[src/rtl/spi_slave_core.sv]
// -----------------------------------------------------------------------------
// spi_slave_core
//
// SPI responder datapath and control. The external master drives sck, ss_n
// and mosi asynchronously to clk; all three are oversampled through
// SYNC_STAGES flops. Edges of the synchronised sck are detected in the clk
// domain, so sck must run at least 8x slower than clk.
//
// Optional build macro: SPI_SLAVE_OVR_DETECT_EN
//   When defined, an extra output ovrf flags a frame that completed while
//   spif was still set; in that case rx_data keeps the unread byte.
//   When undefined, such a frame simply overwrites rx_data.
//
// Parameters
//   DATA_W       frame / buffer width in bits
//   SYNC_STAGES  synchronizer depth on sck, ss_n, mosi (>= 2)
//
// Ports
//   clk      system clock, rising edge
//   rst      asynchronous active-low reset
//   sck      SPI clock from master (async)
//   ss_n     slave select, active low (async)
//   mosi     master-out data (async)
//   miso     slave-out data
//   miso_oe  miso pad output enable
//   cpol     clock idle level
//   cpha     0: sample on leading edge, 1: sample on trailing edge
//   lsbfe    1: LSB first, 0: MSB first
//   tx_data  byte to transmit
//   tx_wr    one-cycle write strobe for tx_data
//   rx_data  last received byte
//   rx_rd    one-cycle strobe, clears spif
//   spif     received byte available
//   sptef    transmit buffer empty
//   ovrf     receive overrun (only with SPI_SLAVE_OVR_DETECT_EN)
// -----------------------------------------------------------------------------
module spi_slave_core #(
  parameter int DATA_W      = 8,
  parameter int SYNC_STAGES = 2
) (
  input  logic              clk,
  input  logic              rst,
  input  logic              sck,
  input  logic              ss_n,
  input  logic              mosi,
  output logic              miso,
  output logic              miso_oe,
  input  logic              cpol,
  input  logic              cpha,
  input  logic              lsbfe,
  input  logic [DATA_W-1:0] tx_data,
  input  logic              tx_wr,
  output logic [DATA_W-1:0] rx_data,
  input  logic              rx_rd,
  output logic              spif,
  output logic              sptef
`ifdef SPI_SLAVE_OVR_DETECT_EN
  ,
  output logic              ovrf
`endif
);

  localparam int CNT_W = $clog2(DATA_W);
  localparam logic [CNT_W-1:0] LAST_BIT = CNT_W'(DATA_W - 1);

  // Pin index 0 = sck, 1 = ss_n, 2 = mosi. ss_n idles high, so its
  // synchronizer resets to 1 to avoid a false select after reset.
  localparam logic [2:0] SYNC_RST = 3'b010;

  typedef enum logic [1:0] {
    ST_IDLE  = 2'd0,
    ST_LOAD  = 2'd1,
    ST_SHIFT = 2'd2
  } state_t;

  // ---------------------------------------------------------------------------
  // Synchronizers
  // ---------------------------------------------------------------------------
  logic [2:0]             pin_vec;
  logic [SYNC_STAGES-1:0] sync_reg [3];

  assign pin_vec = {mosi, ss_n, sck};

  genvar gi;
  generate
    for (gi = 0; gi < 3; gi++) begin : g_sync
      always_ff @(posedge clk or negedge rst) begin
        if (!rst) begin
          sync_reg[gi] <= {SYNC_STAGES{SYNC_RST[gi]}};
        end else begin
          sync_reg[gi] <= {sync_reg[gi][SYNC_STAGES-2:0], pin_vec[gi]};
        end
      end
    end
  endgenerate

  logic sck_s;
  logic ss_s;
  logic mosi_s;

  assign sck_s  = sync_reg[0][SYNC_STAGES-1];
  assign ss_s   = sync_reg[1][SYNC_STAGES-1];
  assign mosi_s = sync_reg[2][SYNC_STAGES-1];

  // ---------------------------------------------------------------------------
  // Edge detection
  // ---------------------------------------------------------------------------
  logic sck_d_reg;
  logic ss_d_reg;

  always_ff @(posedge clk or negedge rst) begin
    if (!rst) begin
      sck_d_reg <= 1'b0;
      ss_d_reg  <= 1'b1;
    end else begin
      sck_d_reg <= sck_s;
      ss_d_reg  <= ss_s;
    end
  end

  logic sck_rise;
  logic sck_fall;
  logic lead_edge;
  logic trail_edge;
  logic sample_edge;
  logic shift_edge;
  logic ss_fall;
  logic ss_rise;

  assign sck_rise    = sck_s & ~sck_d_reg;
  assign sck_fall    = ~sck_s & sck_d_reg;
  assign lead_edge   = cpol ? sck_fall : sck_rise;
  assign trail_edge  = cpol ? sck_rise : sck_fall;
  assign sample_edge = cpha ? trail_edge : lead_edge;
  assign shift_edge  = cpha ? lead_edge : trail_edge;
  assign ss_fall     = ss_d_reg & ~ss_s;
  assign ss_rise     = ~ss_d_reg & ss_s;

  // ---------------------------------------------------------------------------
  // FSM: state register
  // ---------------------------------------------------------------------------
  state_t state_reg;
  state_t state_next;

  always_ff @(posedge clk or negedge rst) begin
    if (!rst) begin
      state_reg <= ST_IDLE;
    end else begin
      state_reg <= state_next;
    end
  end

  // ---------------------------------------------------------------------------
  // FSM: next state
  // ---------------------------------------------------------------------------
  always_comb begin
    state_next = state_reg;
    case (state_reg)
      ST_IDLE:  if (ss_fall) state_next = ST_LOAD;
      ST_LOAD:  state_next = ST_SHIFT;
      ST_SHIFT: state_next = ST_SHIFT;
      default:  state_next = ST_IDLE;
    endcase
    if (ss_rise) begin
      state_next = ST_IDLE;
    end
  end

  // ---------------------------------------------------------------------------
  // FSM: control outputs
  // ---------------------------------------------------------------------------
  logic [CNT_W-1:0] bit_cnt_reg;
  logic             in_load;
  logic             do_sample;
  logic             shift_evt;
  logic             frame_done;
  logic             load_evt;

  always_comb begin
    in_load    = 1'b0;
    do_sample  = 1'b0;
    shift_evt  = 1'b0;
    frame_done = 1'b0;
    load_evt   = 1'b0;
    case (state_reg)
      ST_LOAD: begin
        in_load  = 1'b1;
        load_evt = 1'b1;
      end
      ST_SHIFT: begin
        if (!ss_rise) begin
          do_sample  = sample_edge;
          shift_evt  = shift_edge;
          frame_done = sample_edge && (bit_cnt_reg == LAST_BIT);
          load_evt   = frame_done;
        end
      end
      default: ;
    endcase
  end

  // ---------------------------------------------------------------------------
  // Transmit buffer
  // ---------------------------------------------------------------------------
  logic [DATA_W-1:0] tx_buf_reg;
  logic              sptef_reg;

  always_ff @(posedge clk or negedge rst) begin
    if (!rst) begin
      tx_buf_reg <= '0;
      sptef_reg  <= 1'b1;
    end else begin
      if (tx_wr && sptef_reg) begin
        tx_buf_reg <= tx_data;
      end
      // A load empties the buffer; an accepted write fills it. They cannot
      // collide on the same buffer state because a write needs sptef=1 and
      // a consuming load needs sptef=0.
      if (load_evt && !sptef_reg) begin
        sptef_reg <= 1'b1;
      end else if (tx_wr && sptef_reg) begin
        sptef_reg <= 1'b0;
      end
    end
  end

  // ---------------------------------------------------------------------------
  // Shift registers and bit counter
  // ---------------------------------------------------------------------------
  logic [DATA_W-1:0] tx_shift_reg;
  logic [DATA_W-1:0] rx_shift_reg;
  logic [DATA_W-1:0] rx_shift_next;
  logic              skip_reg;

  assign rx_shift_next = lsbfe ? {mosi_s, rx_shift_reg[DATA_W-1:1]}
                               : {rx_shift_reg[DATA_W-2:0], mosi_s};

  // skip_reg suppresses the next shift edge after a (re)load. With cpha=1
  // the first leading edge of a frame only presents the first bit. With
  // cpha=0 a reload lands on the last leading edge, and the trailing edge
  // that follows must not push the new first bit out.
  always_ff @(posedge clk or negedge rst) begin
    if (!rst) begin
      tx_shift_reg <= '0;
      skip_reg     <= 1'b0;
    end else if (load_evt) begin
      tx_shift_reg <= sptef_reg ? {DATA_W{1'b1}} : tx_buf_reg;
      skip_reg     <= in_load ? cpha : 1'b1;
    end else if (shift_evt) begin
      if (skip_reg) begin
        skip_reg <= 1'b0;
      end else if (lsbfe) begin
        tx_shift_reg <= {1'b0, tx_shift_reg[DATA_W-1:1]};
      end else begin
        tx_shift_reg <= {tx_shift_reg[DATA_W-2:0], 1'b0};
      end
    end
  end

  always_ff @(posedge clk or negedge rst) begin
    if (!rst) begin
      rx_shift_reg <= '0;
      bit_cnt_reg  <= '0;
    end else begin
      if (do_sample) begin
        rx_shift_reg <= rx_shift_next;
      end
      if (in_load || ss_rise || frame_done) begin
        bit_cnt_reg <= '0;
      end else if (do_sample) begin
        bit_cnt_reg <= bit_cnt_reg + CNT_W'(1);
      end
    end
  end

  // ---------------------------------------------------------------------------
  // Receive data and status
  // ---------------------------------------------------------------------------
  logic [DATA_W-1:0] rx_data_reg;
  logic              spif_reg;
  logic              rx_upd;

`ifdef SPI_SLAVE_OVR_DETECT_EN
  logic ovrf_reg;

  // An unread byte is protected: a completion while spif is set is an overrun.
  assign rx_upd = frame_done && !spif_reg;

  always_ff @(posedge clk or negedge rst) begin
    if (!rst) begin
      ovrf_reg <= 1'b0;
    end else if (frame_done && spif_reg) begin
      ovrf_reg <= 1'b1;
    end else if (rx_rd) begin
      ovrf_reg <= 1'b0;
    end
  end

  assign ovrf = ovrf_reg;
`else
  assign rx_upd = frame_done;
`endif

  always_ff @(posedge clk or negedge rst) begin
    if (!rst) begin
      rx_data_reg <= '0;
      spif_reg    <= 1'b0;
    end else begin
      if (rx_upd) begin
        rx_data_reg <= rx_shift_next;
      end
      // A completion in the same cycle as rx_rd keeps spif set.
      if (frame_done) begin
        spif_reg <= 1'b1;
      end else if (rx_rd) begin
        spif_reg <= 1'b0;
      end
    end
  end

  // ---------------------------------------------------------------------------
  // Pad side
  // ---------------------------------------------------------------------------
  logic miso_oe_reg;

  always_ff @(posedge clk or negedge rst) begin
    if (!rst) begin
      miso_oe_reg <= 1'b0;
    end else begin
      miso_oe_reg <= ~ss_s;
    end
  end

  assign miso    = lsbfe ? tx_shift_reg[0] : tx_shift_reg[DATA_W-1];
  assign miso_oe = miso_oe_reg;
  assign rx_data = rx_data_reg;
  assign spif    = spif_reg;
  assign sptef   = sptef_reg;

endmodule

[config.mk]
export PLATFORM = ihp-sg13g2
export DESIGN_NAME = spi_slave_core
export DESIGN_NICKNAME = d
export VERILOG_FILES = /design/src/rtl/spi_slave_core.sv
export SDC_FILE = /design/constraint.sdc
export NUM_CORES = 1
export LEC_CHECK = 0
export BUFFER_PORTS_ARGS = -buffer_cell sg13g2_buf_2
export CORE_AREA = 20 20 120 123
export DETAILED_ROUTE_END_ITERATION = 8
export DIE_AREA = 0 0 140 143
export PLACE_DENSITY = 0.58
export SLEW_MARGIN = 10
export SYNTH_ARGS = -nofsm -noshare
export SYNTH_HDL_FRONTEND = slang
export SYNTH_SLANG_ARGS = --single-unit
[constraint.sdc]
create_clock -name clk -period 1.12 [get_ports clk]
set_input_delay 0.168 -clock clk [delete_from_list [all_inputs] [get_ports clk]]
set_output_delay 0.168 -clock clk [all_outputs]
set_load 0.1 [all_outputs]
* After elaboration in Yosys (flattened, before gate mapping)
Index checks and enable logic that the tools add are counted.
Cells by class: $add $sub $neg 1, eq/ne operators 5, muxes and demuxes 31, bitwise gates (word level) 8, reduce and logical (&&, ||, !) cells 13
Operators with widths (count):
- $mux W8 | 6
- $mux W1 | 19
- $reduce_bool A2 Y1 | 4
- $mux W3 | 2
- $and A1 B1 Y1 | 4
- $mux W2 | 2
- $not A1 Y1 | 4
- $pmux W2 S2 | 1
- $add A3 B1 Y3 const B | 1
- $eq A3 B3 Y1 const B | 1
- $logic_and A1 B1 Y1 | 3
- $ne A3 B3 Y1 const B | 1
- $eq A2 B1 Y1 const B | 1
- $eq A2 B2 Y1 const B | 1
- $logic_not A2 Y1 | 1
- $logic_or A1 B1 Y1 | 2
- $ne A2 B2 Y1 const B | 1
- $pmux W1 S2 | 1
- $reduce_and A2 Y1 | 1
- $reduce_or A2 Y1 | 1
- $logic_not A1 Y1 | 1
Word-level totals: register bits after elaboration 49, output and inout port bits 12

* Depth between registers and ports, before layout
Gate-level depths: netlist (run 1).
depth in word-level cells 9, depth in mapped cells 6, depth with buffers taken out 5

* Worst setup path after synthesis (run 1)
Ideal clock, no wire load.
path type in2out, start point input lsbfe, end point output miso, arrival 1.113 ns, data required time 0.952 ns, path slack -0.161 ns, cell stages on the path 2, cells stage by stage buf_1 -> o21ai_1
Between the ends: word-level cells in the longest chain between the ends 1
Ends and longest elaborated chain:
- from (decl) | line 50 | input logic lsbfe,
- $mux W1 | line 334 | assign miso = lsbfe ? tx_shift_reg[0] : tx_shift_reg[DATA_W-1];
- to (decl) | line 46 | output logic miso,
Every way passes these cells.

* Worst setup path in the final report (run 1)
start point register sync_reg, in the netlist sck_s, end point register rx_shift_reg[2]
Between the ends: word-level cells in the longest chain between the ends 6
Ends and longest elaborated chain:
- from (decl) | line 80 | logic [SYNC_STAGES-1:0] sync_reg [3];
- from (signal, indexed assignment) | line 89 | sync_reg[gi] <= {SYNC_STAGES{SYNC_RST[gi]}};
- from (signal, indexed assignment) | line 91 | sync_reg[gi] <= {sync_reg[gi][SYNC_STAGES-2:0], pin_vec[gi]};
- $not A1 Y1 | line 131 | assign sck_fall = ~sck_s & sck_d_reg;
- $and A1 B1 Y1 | line 131
- $mux W1 (on tied branches) | line 132, 133
- $mux W1 * | line 134 | assign sample_edge = cpha ? trail_edge : lead_edge;
- $mux W1 * | line 191 | if (!ss_rise) begin
- $mux W1 * | line 185 | case (state_reg)
- to (signal assigned) | line 266 | rx_shift_reg <= rx_shift_next;
- to (decl) | line 231 | logic [DATA_W-1:0] rx_shift_reg;
Mark *: on every way between the ends. The rest lies on a longest branch, timed or not. A chain may end at the register's enable or synchronous reset.

==> out/metrics.yaml, run 1 <==
flow_run:
  maxCapViolCount: 0
pwr:
  power_density_nw_per_um2: 984.8
  power_leakage_nw: 356.5
  vdd_drop_max_v: 0.01329
yosys:
  ys_warn_count: 1
  synth.area.top_cells: "dfrbpq_1 (61%), mux2_1 (19%), a21oi_2 (3.3%)"
  netlist_instances: 173
  yosysTopAreaCell: "dfrbpq_1"
  synth_fp_nets: 191
  ys_ff_latch: 49
  yosysSeqAreaShare_pct: 60.88
  synth.avg_cell_area_sq_um: 22.79
  synth_top_area_share_pct: 60.88
  syn-cell-area_sq_um: 3943
  ys_types: 24
placed_design:
  place_ws_ps: -17.59
  portBuffers: 29
  dp_hpwl_um: 4411
  gp_congestion: 0.5152
setup_path:
  crit_slowest_cell: "dfrbpq_1"
  cp_top_family: "multiplexers"
  worstPathMaxFanout: 8
  cp.depth: 5
  cp_cell_sequence: "nor2b_1, mux2_2, and2_1, buf_4, mux2_1"
  required_ps: 1230
  end_kind: "register"
  worstSetupStartpointType: "register"
  worstPathArrival_ps: 1170
  cp_num_buf_inv: 1
  crit_type: "register to register"
  slowest_delay_ps: 190
  reg2regPathDepth: 5
floorplan:
  initial_utilization_pct: 40.18
  die_w_um: 140
  rows: 26
  io_pins: 30
  die_h_um: 143
  num_tap_cells: 0
  die_area_sq_um: 20020
  core-area_sq_um: 9812
grt:
  grt_first_pass_wirelength_um: 9050
  grt_overflow: 0
  grt_pass1_vias: 1472
  antenna_found_initial: 0
  grt_usage_pct: 4.160
  grt_max_degree: 9
clocking:
  numClockSinks: 49
  clockRootBuffer: "buf_4"
  htree_levels: 3
  clk_pin_slew_ps: 50
  clockBufferDepth: 2
  clkLatencyLatePin_ps: 230
  post-cts-setup-buffer-count: 0
  cts_inserted_buffers: 9
  cts_tree: "done"
routing:
  drt-vias-per-instance: 5.695
  wl_metal3_um: 2552
  drt_iter0_drc: 61
  vias: 1327
  wl_per_cell_um: 24.01
  finalWirelength_um: 5594
  antenna_left: 0
  drc_errors: 0
  metal4_length_um: 54
  wl_metal2_um: 2987
  dr.pass1.iters: 4
sta:
  fin_ws_ps: 61.56
  setup_tns_ps: 0
  hold_viol: 0
  rsz0062_at_grt: "no"
  drv_slew: 0
  clock.fmax_mhz: 944.8
  setup_violations: 0
  skew_ps: 3.780
  fin_crit_ps: 1058
  tightest_slew_ps: 237.1
  fin_crit_sh_pct: 94.50
  max-slew-margin-rel_pct: 90.54
  drv_fanout: 0
finish:
  mostFrequentLayoutCells: "dfrbpq_1 (49), mux2_1 (41), buf_2 (33)"
  nets: 246
  final_common_cell: "dfrbpq_1"
  antenna_cells: 0
  drive_above_1_share_pct: 26.18
  final_core_util_pct: 46.75
  area_delta_synth_final_pct: 16.34
outcome:
  status: "complete, no violations"
worst_hold_path:
  hold_depth: 2
  hp-class: "input port to register"
==> routing by layer <==
layer	GRT usage, %	part of all wire (%)	vias to the layer above
Metal5	0	0	-
Metal4	0.1442	0.97	0
Metal3	6.692	46	6
Metal2	10.31	53	574
Metal1	-	-	747
==> metrics by stage <==
stage	total power [W]	instance area [sq um]	hold WS [ps]	cells
2_1_floorplan	0.003614	3981	183.6	173
3_3_place_gp	0.003832	4369	185.0	215
3_5_place_dp	0.003860	4369	188.3	215
4_1_cts	0.004554	4538	8.429	231
5_1_grt	0.004705	4587	11.78	233
6_report	0.004517	4587	41.97	233
==> report_power, final <==
part           total (W)  switching [W]  internal [W]
Clock           0.000687       0.000372      0.000315
Sequential       0.00300       0.000137       0.00286
Combinational   0.000835       0.000398      0.000437
==> synth_stat cells <==
| library cell | count |
|---|---|
| xor2_1 | 2 |
| o21ai_1 | 2 |
| xnor2_1 | 1 |
| mux2_2 | 2 |
| a22oi_1 | 1 |
| nor2b_1 | 6 |
| nand3b_1 | 1 |
| nand2_1 | 5 |
| a21o_1 | 1 |
| mux2_1 | 41 |
| buf_1 | 3 |
| nor2_1 | 7 |
| and2_1 | 1 |
| a21oi_1 | 7 |
| buf_4 | 2 |
| dfrbpq_1 | 49 |
| inv_1 | 14 |
| nand3_1 | 3 |
| nor3_1 | 9 |
| nor4_1 | 1 |
| buf_8 | 1 |
| a21oi_2 | 9 |
| buf_2 | 1 |
| nand2b_1 | 4 |
==> area by class of cell <==
class	instances	area (sq um)
clock buffers	9	130.6
flip-flops and latches	49	2400
inverters	14	76.20
repair buffers	51	542.5
clock inverters	7	38.10
multi-input cells	103	1399
fillers	559	5225
==> final timing paths <==
| check | from | endpoint | slack, ps |
|---|---|---|---|
| max | sck_s | rx_shift_reg[2] | 60 |
| min | ss_n | sync_reg[2] | 40 |
| max reg2reg | sck_s | rx_shift_reg[2] | 60 |
| min reg2reg | sync_reg[4] | sck_s | 200 |
| max in group asynchronous | rst | skip_reg | 580 |
| min in group asynchronous | rst | rx_shift_reg[2] | 180 |
==> worst reg2reg max path, stage delays in order (launching register included) <==
cell	delay, ps
dfrbpq_1	190
nor2b_1	130
mux2_2	150
and2_1	140
buf_4	150
mux2_1	180
==> cells by family after synthesis <==
logic type,Yosys count,share of synthesized area (%)
flops,49,60.88
compound gates,20,5.982
mux,43,19.88
simple gates,37,8.099
buf+inv,21,4.050
xor+xnor,3,1.104
==> timing repair <==
| action | 4_1_cts | 5_1_grt |
|---|---|---|
| hold buffers | 0 | 2 |
| hold endpoints to repair | 0 | 2 |
| gates resized for setup | 0 | 3 |
| setup endpoints to repair | 0 | 22 |
Note: power is estimated with default switching activity, not from simulation.
==> inputs of run 2 (changes only) <==
CELL_PAD_IN_SITES_DETAIL_PLACEMENT = 1   (was default)
CELL_PAD_IN_SITES_GLOBAL_PLACEMENT = 1   (was default)
CORE_AREA = 20 20 96 154   (was 20 20 120 123)
DIE_AREA = 0 0 116 174   (was 0 0 140 143)
PLACE_DENSITY = 0.67   (was 0.58)
==> run 2 against run 1 <==
  * First-iteration DRC count down 21%
  * Non-clock buffer count grew 3
  * Worst setup slack improved by 22 ps
  * Utilization is 1.0 points higher
  * Via count grew 4.9%
  * Final cell count up 1.3%
  * Cell area rose by 1.5%
  * Flip-flop and latch count unchanged
  * Worst hold slack got worse by 15 ps
  * Routed wire length grew 15%
  * Die area up 0.82%
  * Critical endpoint is now tx_shift_reg[3]
  * Largest cell class unchanged
==> out/metrics.yaml, run 2 (synthesized netlist as in run 1, its figures left out) <==
floorplan:
  core-area_sq_um: 9747  # -0.67%
  rows: 34  # +31%
  io_pins: 30  # unchanged
  die_w_um: 116  # -17%
  num_tap_cells: 0  # unchanged
  die_area_sq_um: 20180  # +0.82%
  initial_utilization_pct: 40.45  # +0.27 points
  die_h_um: 174  # +22%
clocking:
  clkLatencyLatePin_ps: 230  # about the same
  clockRootBuffer: "buf_4"
  htree_levels: 3  # unchanged
  cts_tree: "done"
  clk_pin_slew_ps: 50  # about the same
  clockBufferDepth: 2  # unchanged
  numClockSinks: 49  # unchanged
  cts_inserted_buffers: 9  # unchanged
  post-cts-setup-buffer-count: 0  # unchanged
pwr:
  p_seq_share_pct: 65.5  # -0.8 points
  p_sw_w: 0.0009456  # +4.3%
  power_leakage_nw: 326.7  # -8.4%
  p_clk_share_pct: 15.1  # about the same
  internal_power_w: 0.003631  # +0.59%
  power_density_nw_per_um2: 982.8  # -0.21%
  p_comb_share_pct: 19.4  # +0.9 points
  vdd_drop_max_v: 0.006797  # -49%
  p_total_w: 0.004577  # +1.3%
  netSwitchingFraction_pct: 20.66  # +0.59 points
grt:
  antenna_found_initial: 0  # unchanged
  grt_usage_pct: 4.797  # +0.64 points
  grt_overflow: 0  # unchanged
  grt_max_degree: 9  # unchanged
  grt_pass1_vias: 1521  # +3.3%
  grt_first_pass_wirelength_um: 10450  # +16%
placed_design:
  place_ws_ps: -23.79  # -6.200 ps
  gp_congestion: 0.5083  # -1.3%
  dp_hpwl_um: 5154  # +17%
  portBuffers: 29  # unchanged
routing:
  drc_errors: 0  # unchanged
  drt-vias-per-instance: 5.898  # +3.6%
  wl_per_cell_um: 27.22  # +13%
  dr.pass1.iters: 4  # unchanged
  finalWirelength_um: 6423  # +15%
  antenna_left: 0  # unchanged
  vias: 1392  # +4.9%
  drt_iter0_drc: 48  # -21%
sta:
  drv_slew: 0  # unchanged
  rsz0062_at_grt: "no"
  hold_viol: 0  # unchanged
  tightest_slew_ps: 238.7  # +1.579 ps
  drv_fanout: 0  # unchanged
  fin_crit_sh_pct: 92.52  # -2.0 points
  fin_crit_ps: 1036  # -22.24 ps
  clock.fmax_mhz: 965.1  # +2.1%
  skew_ps: 1.764  # -2.017 ps
  setup_violations: 0  # unchanged
  fin_ws_ps: 83.80  # +22.24 ps
  max-slew-margin-rel_pct: 90.48  # about the same
setup_path:
  worstPathMaxFanout: 8  # unchanged
  required_ps: 1230  # about the same
  end_kind: "register"
  worstPathArrival_ps: 1150  # -20 ps
  worstSetupStartpointType: "register"
  crit_type: "register to register"
finish:
  drive_above_1_share_pct: 27.12  # +0.94 points
  multi_input_area_sq_um: 1413  # +1.0%
  fill_cells: 630  # +13%
  mostFrequentLayoutCells: "dfrbpq_1 (48), mux2_1 (41), buf_2 (29)"
  area_delta_synth_final_pct: 18.13
  area.sequential_sq_um: 2402  # about the same
  nets: 249  # +1.2%
  final_common_cell: "dfrbpq_1"
  antenna_cells: 0  # unchanged
flow_run:
  maxCapViolCount: 0  # unchanged
outcome:
  status: "complete, no violations"
worst_hold_path:
  hp-class: "input port to register"
==> run 2: cell types whose count changed in the layout (fill, tap and decap cells not counted), moves of 2 or more <==
cell	previous run	this run
buf_1	11	16
buf_2	33	29
buf_8	3	6
nor2b_1	6	4
nor2b_2	0	2
==> run 2: final timing paths <==
path / startpoint / to / slack (ps) / cells past startpoint
max reg2reg: ss_d_reg / tx_shift_reg[3] / 80 / 6
min in group asynchronous: rst / tx_buf_reg[4] / 260 / 2
min: mosi / sync_reg[0] / 30 / 1
max: ss_d_reg / tx_shift_reg[3] / 80 / 6
max in group asynchronous: rst / bit_cnt_reg[1] / 570 / 3
min reg2reg: sync_reg[2] / ss_s / 200 / 0
==> run 2: power by group through the flow <==
stage / Sequential (W) / Clock, W / Combinational (W)
after floorplan: 0.00299 / 0 / 0.000627
after detailed placement: 0.00303 / 0 / 0.000875
after CTS: 0.00300 / 0.000723 / 0.000889
after global placement: 0.00301 / 0 / 0.000837
final: 0.00300 / 0.000689 / 0.000889
after global routing: 0.00302 / 0.000787 / 0.000970
==> run 2: final cells by class <==
cell class | instances | area share, %
Multi-Input combinational cell | 103 | 30.35
Inverter | 14 | 1.636
Clock inverter | 7 | 0.8181
Sequential cell | 49 | 51.58
Clock buffer | 9 | 2.805
Timing Repair Buffer | 54 | 12.82
==> run 2: metrics by stage <==
| step | TNS (ps) | util [%] | cell area [sq um] | std cells | hold WS (ps) |
|---|---|---|---|---|---|
| 2_1_floorplan | -22.62 | - | 3981 | 173 | 183.6 |
| 5_1_grt | 0 | 47.78 | 4658 | 236 | 0.5286 |
| 3_3_place_gp | -1.890 | 45.50 | 4434 | 219 | 184.8 |
| 6_report | 0 | 47.78 | 4658 | 236 | 27.34 |
| 3_5_place_dp | -99.35 | 45.50 | 4434 | 219 | 184.8 |
| 4_1_cts | 0 | 47.34 | 4614 | 235 | 7.411 |
==> run 2: routing by layer <==
metal / routed length [um] / vias up / global-route usage (%)
Metal1: - / 756 / -
Metal2: 3862 / 622 / 13.69
Metal3: 2458 / 14 / 6.444
Metal4: 102 / 0 / 0
Metal5: 0 / - / 0
==> run 2: repair_timing <==
item,in CTS,in global routing
hold buffers,0,1
setup endpoints to repair,1,9
gates resized for setup,2,6
hold endpoints to repair,0,1
==> run 2: worst max-delay path, stage by stage (launching register included) <==
cell and delay [ps]:
dfrbpq_1 190, nor2b_1 200, nor2_2 100, nand3b_1 80, buf_8 100, mux2_1 170, a21oi_2 70
